[config.mk]
export PLATFORM = ihp-sg13g2
export DESIGN_NAME = sha3_bus_ctrl
export DESIGN_NICKNAME = d
export VERILOG_FILES = /design/src/rtl/sha3_bus_ctrl.sv
export SDC_FILE = /design/constraint.sdc
export NUM_CORES = 2
export LEC_CHECK = 0
export ABC_CLOCK_PERIOD_IN_PS = 3500
export BUFFER_PORTS_ARGS = -buffer_cell sg13g2_buf_2
export CAP_MARGIN = 20
export CORE_MARGIN = 25
export CORE_UTILIZATION = 55
export CTS_BUF_LIST = sg13g2_buf_2 sg13g2_buf_4 sg13g2_buf_8
export DETAILED_ROUTE_END_ITERATION = 10
export PLACE_DENSITY = 0.88
export SLEW_MARGIN = 30
export SYNTH_ARGS = -nofsm -noshare
export SYNTH_HDL_FRONTEND = slang
export SYNTH_SLANG_ARGS = --single-unit
[constraint.sdc]
create_clock -name clk -period 3.5 [get_ports clk]
set_clock_uncertainty 0.05 [all_clocks]
set_input_delay 0.7 -clock clk [delete_from_list [all_inputs] [get_ports clk]]
set_output_delay 0.7 -clock clk [all_outputs]
set_load 0.02 [all_outputs]
[src/rtl/sha3_bus_ctrl.sv]
// Bus-side controller for the SHA3 sponge: gathers word writes into a rate block,
// hands full blocks to the absorb core and serves digest words back over the bus.
module sha3_bus_ctrl #(
    parameter int unsigned BITS       = 32,
    parameter int unsigned RATE_WORDS = 18,
    parameter int unsigned OUT_WORDS  = 16
) (
    input  logic                       clk,
    input  logic                       reset,
    input  logic                       valid,
    input  logic [3:0]                 addr,
    input  logic                       we,
    input  logic [3:0]                 wstrb,
    input  logic [BITS-1:0]            wdata,
    input  logic [BITS-1:0]            la_write,
    input  logic [BITS-1:0]            la_input,
    output logic                       ready,
    output logic [BITS-1:0]            rdata,
    output logic [BITS-1:0]            hash_o,
    output logic                       core_start,
    output logic [RATE_WORDS*BITS-1:0] core_block,
    input  logic                       core_done,
    input  logic [RATE_WORDS*BITS-1:0] core_digest
);

    localparam int unsigned IDX_W  = 6;
    localparam int unsigned BUF_AW = (RATE_WORDS > 1) ? $clog2(RATE_WORDS) : 1;
    localparam int unsigned NBYTES = BITS / 8;

    typedef enum logic [1:0] {
        FILL    = 2'd0,
        ABSORB  = 2'd1,
        SQUEEZE = 2'd2
    } state_t;

    state_t state;
    state_t state_next;

    logic [BITS-1:0]  buffer [RATE_WORDS];
    logic [BITS-1:0]  digest [RATE_WORDS];
    logic [IDX_W-1:0] wr_idx;
    logic [IDX_W-1:0] rd_idx;
    logic             overflow;
    logic             last_flag;
    logic             start_pend;

    logic            accept;
    logic            sel_ctrl;
    logic            sel_data;
    logic            sel_digest;
    logic            start_req;
    logic            clear_all;
    logic            buf_zero;
    logic            wr_word;
    logic            ovf_set;
    logic            last_set;
    logic            last_clr;
    logic            dig_load;
    logic            rd_adv;
    logic            rd_rst;
    logic            wr_rst;
    logic [BITS-1:0] wmask;
    logic [BITS-1:0] status;
    logic [BITS-1:0] rd_val;

    assign accept     = valid && !ready;
    assign sel_ctrl   = (addr == 4'h0);
    assign sel_data   = (addr == 4'h4);
    assign sel_digest = (addr == 4'h8);

    for (genvar b = 0; b < NBYTES; b++) begin : g_mask
        assign wmask[b*8 +: 8] = {8{wstrb[b % 4]}};
    end

    for (genvar i = 0; i < RATE_WORDS; i++) begin : g_block
        assign core_block[i*BITS +: BITS] = buffer[i];
    end

    always_comb begin
        status        = '0;
        status[4:0]   = wr_idx[4:0];
        status[6:5]   = state;
        status[7]     = overflow;
        status[8]     = last_flag;
        status[13:9]  = rd_idx[4:0];
    end

    // Read mux; only digest reads in SQUEEZE and STATUS return non-zero data
    always_comb begin
        rd_val = '0;
        if (!we) begin
            if (sel_ctrl) begin
                rd_val = status;
            end else if (sel_digest && state == SQUEEZE) begin
                rd_val = digest[rd_idx[BUF_AW-1:0]];
            end
        end
    end

    always_ff @(posedge clk) begin
        if (reset) begin
            state <= FILL;
        end else begin
            state <= state_next;
        end
    end

    // Core completion first, then the bus request, so both can act in one cycle
    always_comb begin
        state_next = state;
        start_req  = 1'b0;
        clear_all  = 1'b0;
        buf_zero   = 1'b0;
        wr_word    = 1'b0;
        ovf_set    = 1'b0;
        last_set   = 1'b0;
        last_clr   = 1'b0;
        dig_load   = 1'b0;
        rd_adv     = 1'b0;
        rd_rst     = 1'b0;
        wr_rst     = 1'b0;

        if (state == ABSORB && core_done) begin
            dig_load = 1'b1;
            if (last_flag) begin
                state_next = SQUEEZE;
                rd_rst     = 1'b1;
            end else begin
                state_next = FILL;
                wr_rst     = 1'b1;
                buf_zero   = 1'b1;
            end
        end

        if (accept && we && sel_ctrl) begin
            if (wdata[2]) begin
                state_next = FILL;
                clear_all  = 1'b1;
            end
            if (state == FILL) begin
                if (wdata[1]) begin
                    last_set = 1'b1;
                end
                if (wdata[0]) begin
                    state_next = ABSORB;
                    start_req  = 1'b1;
                end
            end
        end

        if (accept && we && sel_data) begin
            if (state == FILL) begin
                wr_word = 1'b1;
                if (wr_idx == IDX_W'(RATE_WORDS - 1)) begin
                    state_next = ABSORB;
                    start_req  = 1'b1;
                end
            end else begin
                ovf_set = 1'b1;
            end
        end

        if (accept && !we && sel_digest && state == SQUEEZE) begin
            rd_adv = 1'b1;
            if (rd_idx == IDX_W'(OUT_WORDS - 1)) begin
                state_next = FILL;
                last_clr   = 1'b1;
                wr_rst     = 1'b1;
                buf_zero   = 1'b1;
            end
        end
    end

    always_ff @(posedge clk) begin
        if (reset) begin
            for (int i = 0; i < RATE_WORDS; i++) begin
                buffer[i] <= '0;
                digest[i] <= '0;
            end
            wr_idx     <= '0;
            rd_idx     <= '0;
            overflow   <= 1'b0;
            last_flag  <= 1'b0;
            start_pend <= 1'b0;
            ready      <= 1'b0;
            rdata      <= '0;
            hash_o     <= '0;
            core_start <= 1'b0;
        end else begin
            if (clear_all || buf_zero) begin
                for (int i = 0; i < RATE_WORDS; i++) begin
                    buffer[i] <= '0;
                end
            end else if (wr_word) begin
                buffer[wr_idx[BUF_AW-1:0]] <= (buffer[wr_idx[BUF_AW-1:0]] & ~wmask)
                                            | (wdata & wmask);
            end

            if (dig_load) begin
                for (int i = 0; i < RATE_WORDS; i++) begin
                    digest[i] <= core_digest[i*BITS +: BITS];
                end
            end

            if (clear_all || wr_rst) begin
                wr_idx <= '0;
            end else if (wr_word) begin
                wr_idx <= wr_idx + IDX_W'(1);
            end

            if (clear_all || rd_rst) begin
                rd_idx <= '0;
            end else if (rd_adv) begin
                rd_idx <= rd_idx + IDX_W'(1);
            end

            if (clear_all) begin
                overflow <= 1'b0;
            end else if (ovf_set) begin
                overflow <= 1'b1;
            end

            if (last_clr) begin
                last_flag <= 1'b0;
            end else if (last_set) begin
                last_flag <= 1'b1;
            end

            // core_start trails the accepting edge by one cycle (one cycle after ready)
            start_pend <= start_req;
            core_start <= start_pend;
            ready      <= accept;
            rdata      <= accept ? rd_val : '0;

            if (rd_adv) begin
                hash_o <= digest[rd_idx[BUF_AW-1:0]];
            end else if (!accept && (|la_write)) begin
                hash_o <= la_write & la_input;
            end
        end
    end

endmodule

[ihp-sg13g2_excerpts/config.mk]
# Some lines of ihp-sg13g2/config.mk
# The design's config.mk overrides what is set with ?=.
export DONT_USE_CELLS += \
sg13g2_lgcp_1 \
sg13g2_sighold \
sg13g2_slgcp_1 \
sg13g2_dfrbp_2
export IO_PLACER_V ?= Metal2
export IO_PLACER_H ?= Metal3
export MIN_ROUTING_LAYER    ?= Metal2
export MAX_ROUTING_LAYER    ?= Metal5
[ihp-sg13g2_excerpts/tech.lef]
# Some lines of ihp-sg13g2/lef/sg13g2_tech.lef
LAYER Metal2
  TYPE ROUTING ;
  DIRECTION VERTICAL ;
  PITCH 0.48 ;
  WIDTH 0.20 ;
END Metal2
LAYER Metal3
  TYPE ROUTING ;
  DIRECTION HORIZONTAL ;
  PITCH 0.42 ;
  WIDTH 0.20 ;
END Metal3
LAYER Metal4
  TYPE ROUTING ;
  DIRECTION VERTICAL ;
  PITCH 0.48 ;
  WIDTH 0.20 ;
END Metal4
LAYER Metal5
  TYPE ROUTING ;
  DIRECTION HORIZONTAL ;
  PITCH 0.42 ;
  WIDTH 0.20 ;
END Metal5
# Some lines of ihp-sg13g2/lef/sg13g2_stdcell.lef
SITE CoreSite
  CLASS CORE ;
  SIZE 0.48 BY 3.78 ;
END CoreSite
[ihp-sg13g2_excerpts/setRC.tcl]
# Some lines of ihp-sg13g2/setRC.tcl
# Resistance in kohm and capacitance in pF, per um of wire. Final timing uses extracted values instead.
set_layer_rc -layer Metal2 -resistance 2.53519E-03 -capacitance 1.69121E-04
set_layer_rc -layer Metal3 -resistance 1.54329E-03 -capacitance 1.82832E-04
set_layer_rc -layer Metal4 -resistance 6.31424E-04 -capacitance 1.66454E-04
set_layer_rc -layer Metal5 -resistance 6.84051E-04 -capacitance 8.57431E-05
set_wire_rc -signal -resistance 2.07259E-03 -capacitance 1.73072E-04
set_wire_rc -clock -resistance 2.48603E-03 -capacitance 1.44812E-04
[ihp-sg13g2_excerpts/cells.lib]
/* Parts of the Liberty data used for synthesis and timing (excerpt, values as in the source). It
   holds, for a selection of cell families, the type with the most total area after synthesis. Some
   cells of the worst setup path after synthesis are included. Delay tables are given for some arcs
   of that path. Of an arc's conditions, only those that set its delay on the path are kept. Other
   cells, attributes and tables are omitted. */
/* ihp-sg13g2/lib/sg13g2_stdcell_typ_1p20V_25C.lib */
library (sg13g2_stdcell_typ_1p20V_25C) {
  delay_model : table_lookup;
  capacitive_load_unit (1,pf);
  leakage_power_unit : "1pW";
  time_unit : "1ns";
  voltage_unit : "1V";
  nom_temperature : 25;
  nom_voltage : 1.2;
  operating_conditions (sg13g2_stdcell_typ_1p20V_25C) {
    process : 1;
    temperature : 25;
    voltage : 1.2;
  }
  lu_table_template (TIMING_DELAY_7x7ds1) {
    variable_1 : input_net_transition;
    variable_2 : total_output_net_capacitance;
  }
  cell (sg13g2_dfrbpq_1) {
    area : 48.9888;
    cell_leakage_power : 510.516;
    pin (Q) {
      direction : "output";
      function : "IQ";
    }
    pin (CLK) {
      direction : "input";
      capacitance : 0.00276968;
      rise_capacitance : 0.00296935;
      fall_capacitance : 0.00253673;
    }
    pin (D) {
      direction : "input";
      capacitance : 0.00141962;
      rise_capacitance : 0.00140953;
      fall_capacitance : 0.00142972;
    }
    pin (RESET_B) {
      direction : "input";
      capacitance : 0.00508666;
      rise_capacitance : 0.00509659;
      fall_capacitance : 0.00507838;
    }
    ff (IQ,IQN) {
      clear : "RESET_B'";
      clocked_on : "CLK";
      next_state : "D";
    }
  }
  cell (sg13g2_mux2_1) {
    area : 18.144;
    pin (X) {
      direction : "output";
      function : "(!S*A0)+(S*A1)";
      timing () {
        related_pin : "S";
        timing_sense : negative_unate;
        timing_type : combinational;
        when : "(A0 * !A1)";
        cell_fall (TIMING_DELAY_7x7ds1) {
          index_1 ("0.0186, 0.0966, 0.174, 0.3294, 0.6408, 1.263, 2.5074");
          index_2 ("0.001, 0.0234, 0.039, 0.0648, 0.108, 0.18, 0.3");
          values ( \
            "0.138607, 0.204684, 0.240811, 0.299048, 0.395457, 0.555442, 0.821987", \
            "0.171992, 0.237997, 0.274246, 0.332492, 0.428918, 0.58914, 0.855724", \
            "0.193266, 0.259153, 0.295551, 0.353757, 0.450214, 0.610351, 0.876965", \
            "0.223782, 0.289763, 0.326061, 0.384371, 0.480781, 0.640974, 0.90745", \
            "0.268417, 0.334422, 0.370815, 0.429111, 0.525507, 0.685743, 0.952196", \
            "0.330238, 0.396961, 0.433315, 0.491585, 0.588106, 0.748273, 1.01484", \
            "0.412935, 0.481315, 0.517845, 0.576458, 0.672935, 0.833431, 1.0999" \
          );
        }
      }
    }
    pin (A0) {
      direction : "input";
      capacitance : 0.00278055;
      rise_capacitance : 0.00282301;
      fall_capacitance : 0.00273808;
    }
    pin (A1) {
      direction : "input";
      capacitance : 0.00288461;
      rise_capacitance : 0.0029269;
      fall_capacitance : 0.00284232;
    }
    pin (S) {
      direction : "input";
      capacitance : 0.00505031;
      rise_capacitance : 0.00509659;
      fall_capacitance : 0.00500403;
    }
  }
  cell (sg13g2_mux4_1) {
    area : 38.1024;
    cell_leakage_power : 464.975;
    pin (X) {
      direction : "output";
      function : "(A0*(!S0*!S1))+(A1*(S0*!S1))+(A2*(!S0*S1))+(A3*(S0*S1))";
    }
    pin (A0) {
      direction : "input";
      capacitance : 0.0027824;
      rise_capacitance : 0.00282588;
      fall_capacitance : 0.00273892;
    }
    pin (A1) {
      direction : "input";
      capacitance : 0.00275974;
      rise_capacitance : 0.00280055;
      fall_capacitance : 0.00271894;
    }
    pin (A2) {
      direction : "input";
      capacitance : 0.00278105;
      rise_capacitance : 0.0028228;
      fall_capacitance : 0.0027393;
    }
    pin (A3) {
      direction : "input";
      capacitance : 0.00284281;
      rise_capacitance : 0.00288339;
      fall_capacitance : 0.00280222;
    }
    pin (S0) {
      direction : "input";
      capacitance : 0.00824878;
      rise_capacitance : 0.00983066;
      fall_capacitance : 0.0066669;
    }
    pin (S1) {
      direction : "input";
      capacitance : 0.00501805;
      rise_capacitance : 0.0050733;
      fall_capacitance : 0.0049628;
    }
  }
  cell (sg13g2_nand2_1) {
    area : 7.2576;
    cell_leakage_power : 81.2456;
    pin (Y) {
      direction : "output";
      function : "!(A*B)";
    }
    pin (A) {
      direction : "input";
      capacitance : 0.00288593;
      rise_capacitance : 0.00292764;
      fall_capacitance : 0.00284422;
    }
    pin (B) {
      direction : "input";
      capacitance : 0.00297812;
      rise_capacitance : 0.00309603;
      fall_capacitance : 0.0028602;
    }
  }
  cell (sg13g2_nor2b_1) {
    area : 9.072;
    pin (Y) {
      direction : "output";
      function : "!(A+!B_N)";
      timing () {
        related_pin : "B_N";
        timing_sense : positive_unate;
        timing_type : combinational;
        cell_rise (TIMING_DELAY_7x7ds1) {
          index_1 ("0.0186, 0.0966, 0.174, 0.3294, 0.6408, 1.263, 2.5074");
          index_2 ("0.001, 0.0234, 0.039, 0.0648, 0.108, 0.18, 0.3");
          values ( \
            "0.0718906, 0.203199, 0.292994, 0.441362, 0.689935, 1.10338, 1.79305", \
            "0.105429, 0.236985, 0.327056, 0.475574, 0.724119, 1.13847, 1.82787", \
            "0.126989, 0.258726, 0.348764, 0.49739, 0.746092, 1.15988, 1.85035", \
            "0.15766, 0.290193, 0.380441, 0.529099, 0.777586, 1.19165, 1.88131", \
            "0.199678, 0.335331, 0.425212, 0.574097, 0.822785, 1.23694, 1.92687", \
            "0.257633, 0.399417, 0.489182, 0.638048, 0.887326, 1.3009, 1.99071", \
            "0.33249, 0.488753, 0.578974, 0.728364, 0.977157, 1.39116, 2.08124" \
          );
        }
      }
    }
    pin (A) {
      direction : "input";
      capacitance : 0.00292348;
      rise_capacitance : 0.00299738;
      fall_capacitance : 0.00284958;
    }
    pin (B_N) {
      direction : "input";
      capacitance : 0.00226593;
      rise_capacitance : 0.00229613;
      fall_capacitance : 0.00223574;
    }
  }
}
======== Cells and area after synthesis, for the excerpt's cell types ========
instances and area
  library cell                   number  area of all instances (sq um)
  dfrbpq_1                       1,693   82,938.0
  nand2_1                        1,404   10,189.7
  mux4_1                         236     8,992.2
  mux2_1                         389     7,058.0
  nor2b_1                        44      399.2
  types not in the excerpt (33)  4,297   41,767.7
  all cells                      8,063   151,344.7

======== Slew, load and delay along the worst setup path after synthesis ========
No wires, ideal clock.
start of the path
  kind .................................... input-to-reg
  arrival at the input port ............... 0.7000 ns
arcs
  library cell  timing arc  transitions   input transition (ns)  load (pF)  arc delay (ns)  output arrival (ns)
  or2_1         A -> X      fall -> fall  0.0000                 0.0026     0.0903          0.7903
  buf_2         A -> X      fall -> fall  0.0265                 0.0182     0.0879          0.8782
  or4_1         C -> X      fall -> fall  0.0409                 0.0026     0.1797          1.0578
  buf_2         A -> X      fall -> fall  0.0408                 0.0135     0.0883          1.1461
  nor4_2        D -> Y      fall -> rise  0.0345                 0.0039     0.0846          1.2306
  buf_4         A -> X      rise -> rise  0.0977                 0.0254     0.1332          1.3639
  nor2b_1       B_N -> Y    rise -> rise  0.0450                 0.0039     0.1000          1.4639
  buf_4         A -> X      rise -> rise  0.0606                 0.0431     0.1280          1.5919
  buf_8         A -> X      rise -> rise  0.0602                 0.0343     0.0892          1.6811
  mux2_1        S -> X      rise -> fall  0.0322                 0.0014     0.1457          1.8268
at the end point
  data arrival time ....................... 1.8268 ns
  required time ........................... 3.3283 ns
  path slack .............................. 1.5015 ns

==> run_results.csv <==
group,metric,value,unit
routing,wl_per_cell,43.2,microns
logic_synthesis,yosysUniqueCellTypes,38,
floorplan,coreArea,273000,sq um
routing,metal2_length,211000,microns
cells_and_area,stdcell_area,181000,sq um
floorplan,pin_count,1327,
place,gp_congestion,0.700,
run_status,status,"finished with violations",
worst_setup_path,worstPathCellList,"buf_2 > buf_1 > nand2b_1 > buf_1 > buf_1 > nor3_1 > or4_1 > nor4_1 > a22oi_1 > buf_2 > buf_1 > a21oi_1",
timing,final_max_slew_viol_count,0,
worst_setup_path,critical_path.max_stage_delay,0.37,ns
routing,drc_errors,0,
clocking,clk_latency,0.53,ns
routing,drt_iter0_markers,9091,
worst_setup_path,crit_path_frequent_cell,"buf_1",
clocking,cts.path.max_buffers,4,
pwr,p_per_area,212,nW/um^2
routing,wl_metal4,62700,microns
run_status,violations,"fanout limit",
global_route,grt_pass1_vias,74200,
timing,setup-violations-final,0,
floorplan,die_w,575,microns
routing,ant_nets,0,
timing,rsz0062_at_grt,"no",
worst_setup_path,crit_required,3.83,ns
worst_setup_path,critPathLaunchType,"flip-flop",
logic_synthesis,synth_seq_cells,1693,
global_route,grt_pass1_wl,685000,microns
place,io_buffers,1326,
cells_and_area,drive_gt1_frac,0.151,
worst_setup_path,critPathTopFamily,"buffers and inverters",
timing,hold_viol,0,
worst_setup_path,crit_fanout,8,
worst_setup_path,path_class,"flip-flop to flip-flop",
worst_setup_path,path_buf_inv,6,
logic_synthesis,netlist_instances,8063,
logic_synthesis,ys_seq_area_frac,0.548,
timing,slew-limit-headroom,0.708,
floorplan,dieArea,330000,sq um
floorplan,floorplan.initialDensity,0.554,
global_route,grt_max_degree,17,
clocking,cts_tree,"built",
timing,max_freq,322,MHz
logic_synthesis,avgSynthCellArea,18.8,sq um
place,hpwl,421000,microns
logic_synthesis,yosys_most_used_dff,"dfrbpq_1",
global_route,track_usage,0.189,
timing,drv_fanout,1,
clocking,cts_htree_levels,5,
timing,tightestPinTransition,0.733,ns
clocking,numCtsBuffers,262,
timing,hold_slack,0.234,ns
logic_synthesis,syn_area,151000,sq um
worst_setup_path,cp_slowest_cell,"dfrbpq_1",
global_route,antenna_found_initial,8,
place,place_area,174000,sq um
flow_run,max_cap_violations,0,
clocking,clk_transition_reported_paths,0.03,ns
timing,tns,0,ns
clocking,hold_buffers,0,
floorplan,die_h,575,microns
routing,metal3WireLength,225000,microns
floorplan,rows,138,
routing,drt-pass1-iter-count,5,
timing,finalCriticalPeriod,3.10,ns
routing,routed_wl,505000,microns
clocking,cts.sinks,1693,
clocking,clockRootBuffer,"buf_8",
clocking,post-cts-setup-buffers,0,
cells_and_area,layout.nets,12400,
cells_and_area,mostFrequentLayoutCells,"dfrbpq_1 (1693), tiehi (1693), buf_2 (1431)",
hold_path,hold_path.class,"flip-flop to flip-flop",
pwr,p_leak,6.94,uW
floorplan,taps,0,
routing,dr_total_vias,79100,
cells_and_area,areaGrowthSynthToFinish,19.3,%
worst_setup_path,worstPathArrival,3.44,ns
timing,period_share,0.886,
pwr,irDropWorstVdd,11.8,mV
routing,drt-vias-per-instance,6.77,
worst_setup_path,cp-end-kind,"flip-flop",
global_route,gr-total-overflow,0,
logic_synthesis,yosysWarningCount,15,
clocking,cts_resized,0,
worst_setup_path,r2r_slack,0.40,ns
-- metrics by stage --
| stage | worst slack, ns | utilization | total power (uW) | instances |
|---|---|---|---|---|
| 4_1_cts | 0.490 | 0.661 | 37900 | 11700 |
| 3_3_place_gp | 0.525 | 0.637 | 27600 | 11400 |
| 5_1_grt | 0.300 | 0.661 | 38800 | 11700 |
| 6_report | 0.399 | 0.661 | 38200 | 11700 |
| 2_1_floorplan | 1.50 | - | 27100 | 9755 |
| 3_5_place_dp | 0.446 | 0.637 | 27600 | 11400 |
-- layout make-up --
| cell class | instances | area [sq um] |
|---|---|---|
| multi-input combinational | 5472 | 57400 |
| sequential | 1693 | 82900 |
| clock inverter | 6 | 36.3 |
| timing repair buffer | 2530 | 21400 |
| fill | 12200 | 92600 |
| clock buffer | 274 | 6460 |
| tie | 1693 | 12300 |
| inverter | 14 | 76.2 |
| antenna | 3 | 16.3 |
-- cell usage after synthesis, types with 2 or more instances --
cell / n / share of area
a21o_1: 2 / 0.00017
a21oi_1: 961 / 0.058
a221oi_1: 31 / 0.0030
a22oi_1: 43 / 0.0031
and2_1: 61 / 0.0037
and3_1: 4 / 0.00034
and4_1: 7 / 0.00067
buf_1: 252 / 0.012
buf_16: 4 / 0.0012
buf_2: 215 / 0.013
buf_4: 300 / 0.029
buf_8: 112 / 0.017
dfrbpq_1: 1693 / 0.55
inv_1: 14 / 0.00050
mux2_1: 389 / 0.047
mux4_1: 236 / 0.059
nand2_1: 1404 / 0.067
nand2b_1: 146 / 0.0088
nand3_1: 619 / 0.037
nand3b_1: 4 / 0.00034
nand4_1: 65 / 0.0047
nor2_1: 496 / 0.024
nor2b_1: 44 / 0.0026
nor3_1: 72 / 0.0043
nor4_1: 60 / 0.0043
nor4_2: 3 / 0.00043
o21ai_1: 760 / 0.046
or2_1: 26 / 0.0016
or4_1: 21 / 0.0020
xnor2_1: 9 / 0.00086
xor2_1: 3 / 0.00029
-- cell families after synthesis --
family | count (synthesis) | share of synthesized area
buffers and inverters | 897 | 0.0729
xor gates and xnor gates | 12 | 0.00115
muxes | 625 | 0.106
and+or+nand+nor | 3037 | 0.162
DFF | 1693 | 0.548
AOI/OAI and AO/OA | 1798 | 0.109
other | 1 | 0.0000480
-- final timing paths --
kind,start,end,cells after the start
setup / recovery,flip-flop,buffer[30][14],12
hold / removal,buffer[19][16],buffer[19][16],2
setup reg to reg,flip-flop,buffer[30][14],12
hold reg to reg,buffer[19][16],buffer[19][16],2
-- metal layers --
layer | part of all wire | vias up | GRT usage
Metal1 | - | 35100 | -
Metal2 | 0.42 | 37600 | 0.419
Metal3 | 0.45 | 6020 | 0.305
Metal4 | 0.12 | 375 | 0.0428
Metal5 | 0.012 | - | 0.00433
-- power breakdown --
group,internal [uW],switching [uW]
clock,5770,5050
combinational,346,861
sequential,26200,22.1
total,32300,5930
-- registers in the layout (all words and copies together) (netlist names), 2 cells and up, named ones only --
| signal | cells |
|---|---|
| rdata | 32 |
| state | 2 |
| buffer | 1024 |
| hash_o | 32 |
| digest | 576 |
| wr_idx | 6 |
| rd_idx | 6 |
-- worst min-delay path: cells and delay by family, from the launching register on --
kind	cells	cell delay, ns
DFF	1	0.18
AOI/OAI and AO/OA	1	0.04
and+or+nand+nor	1	0.04
Note: power is estimated with default switching activity, not from simulation.
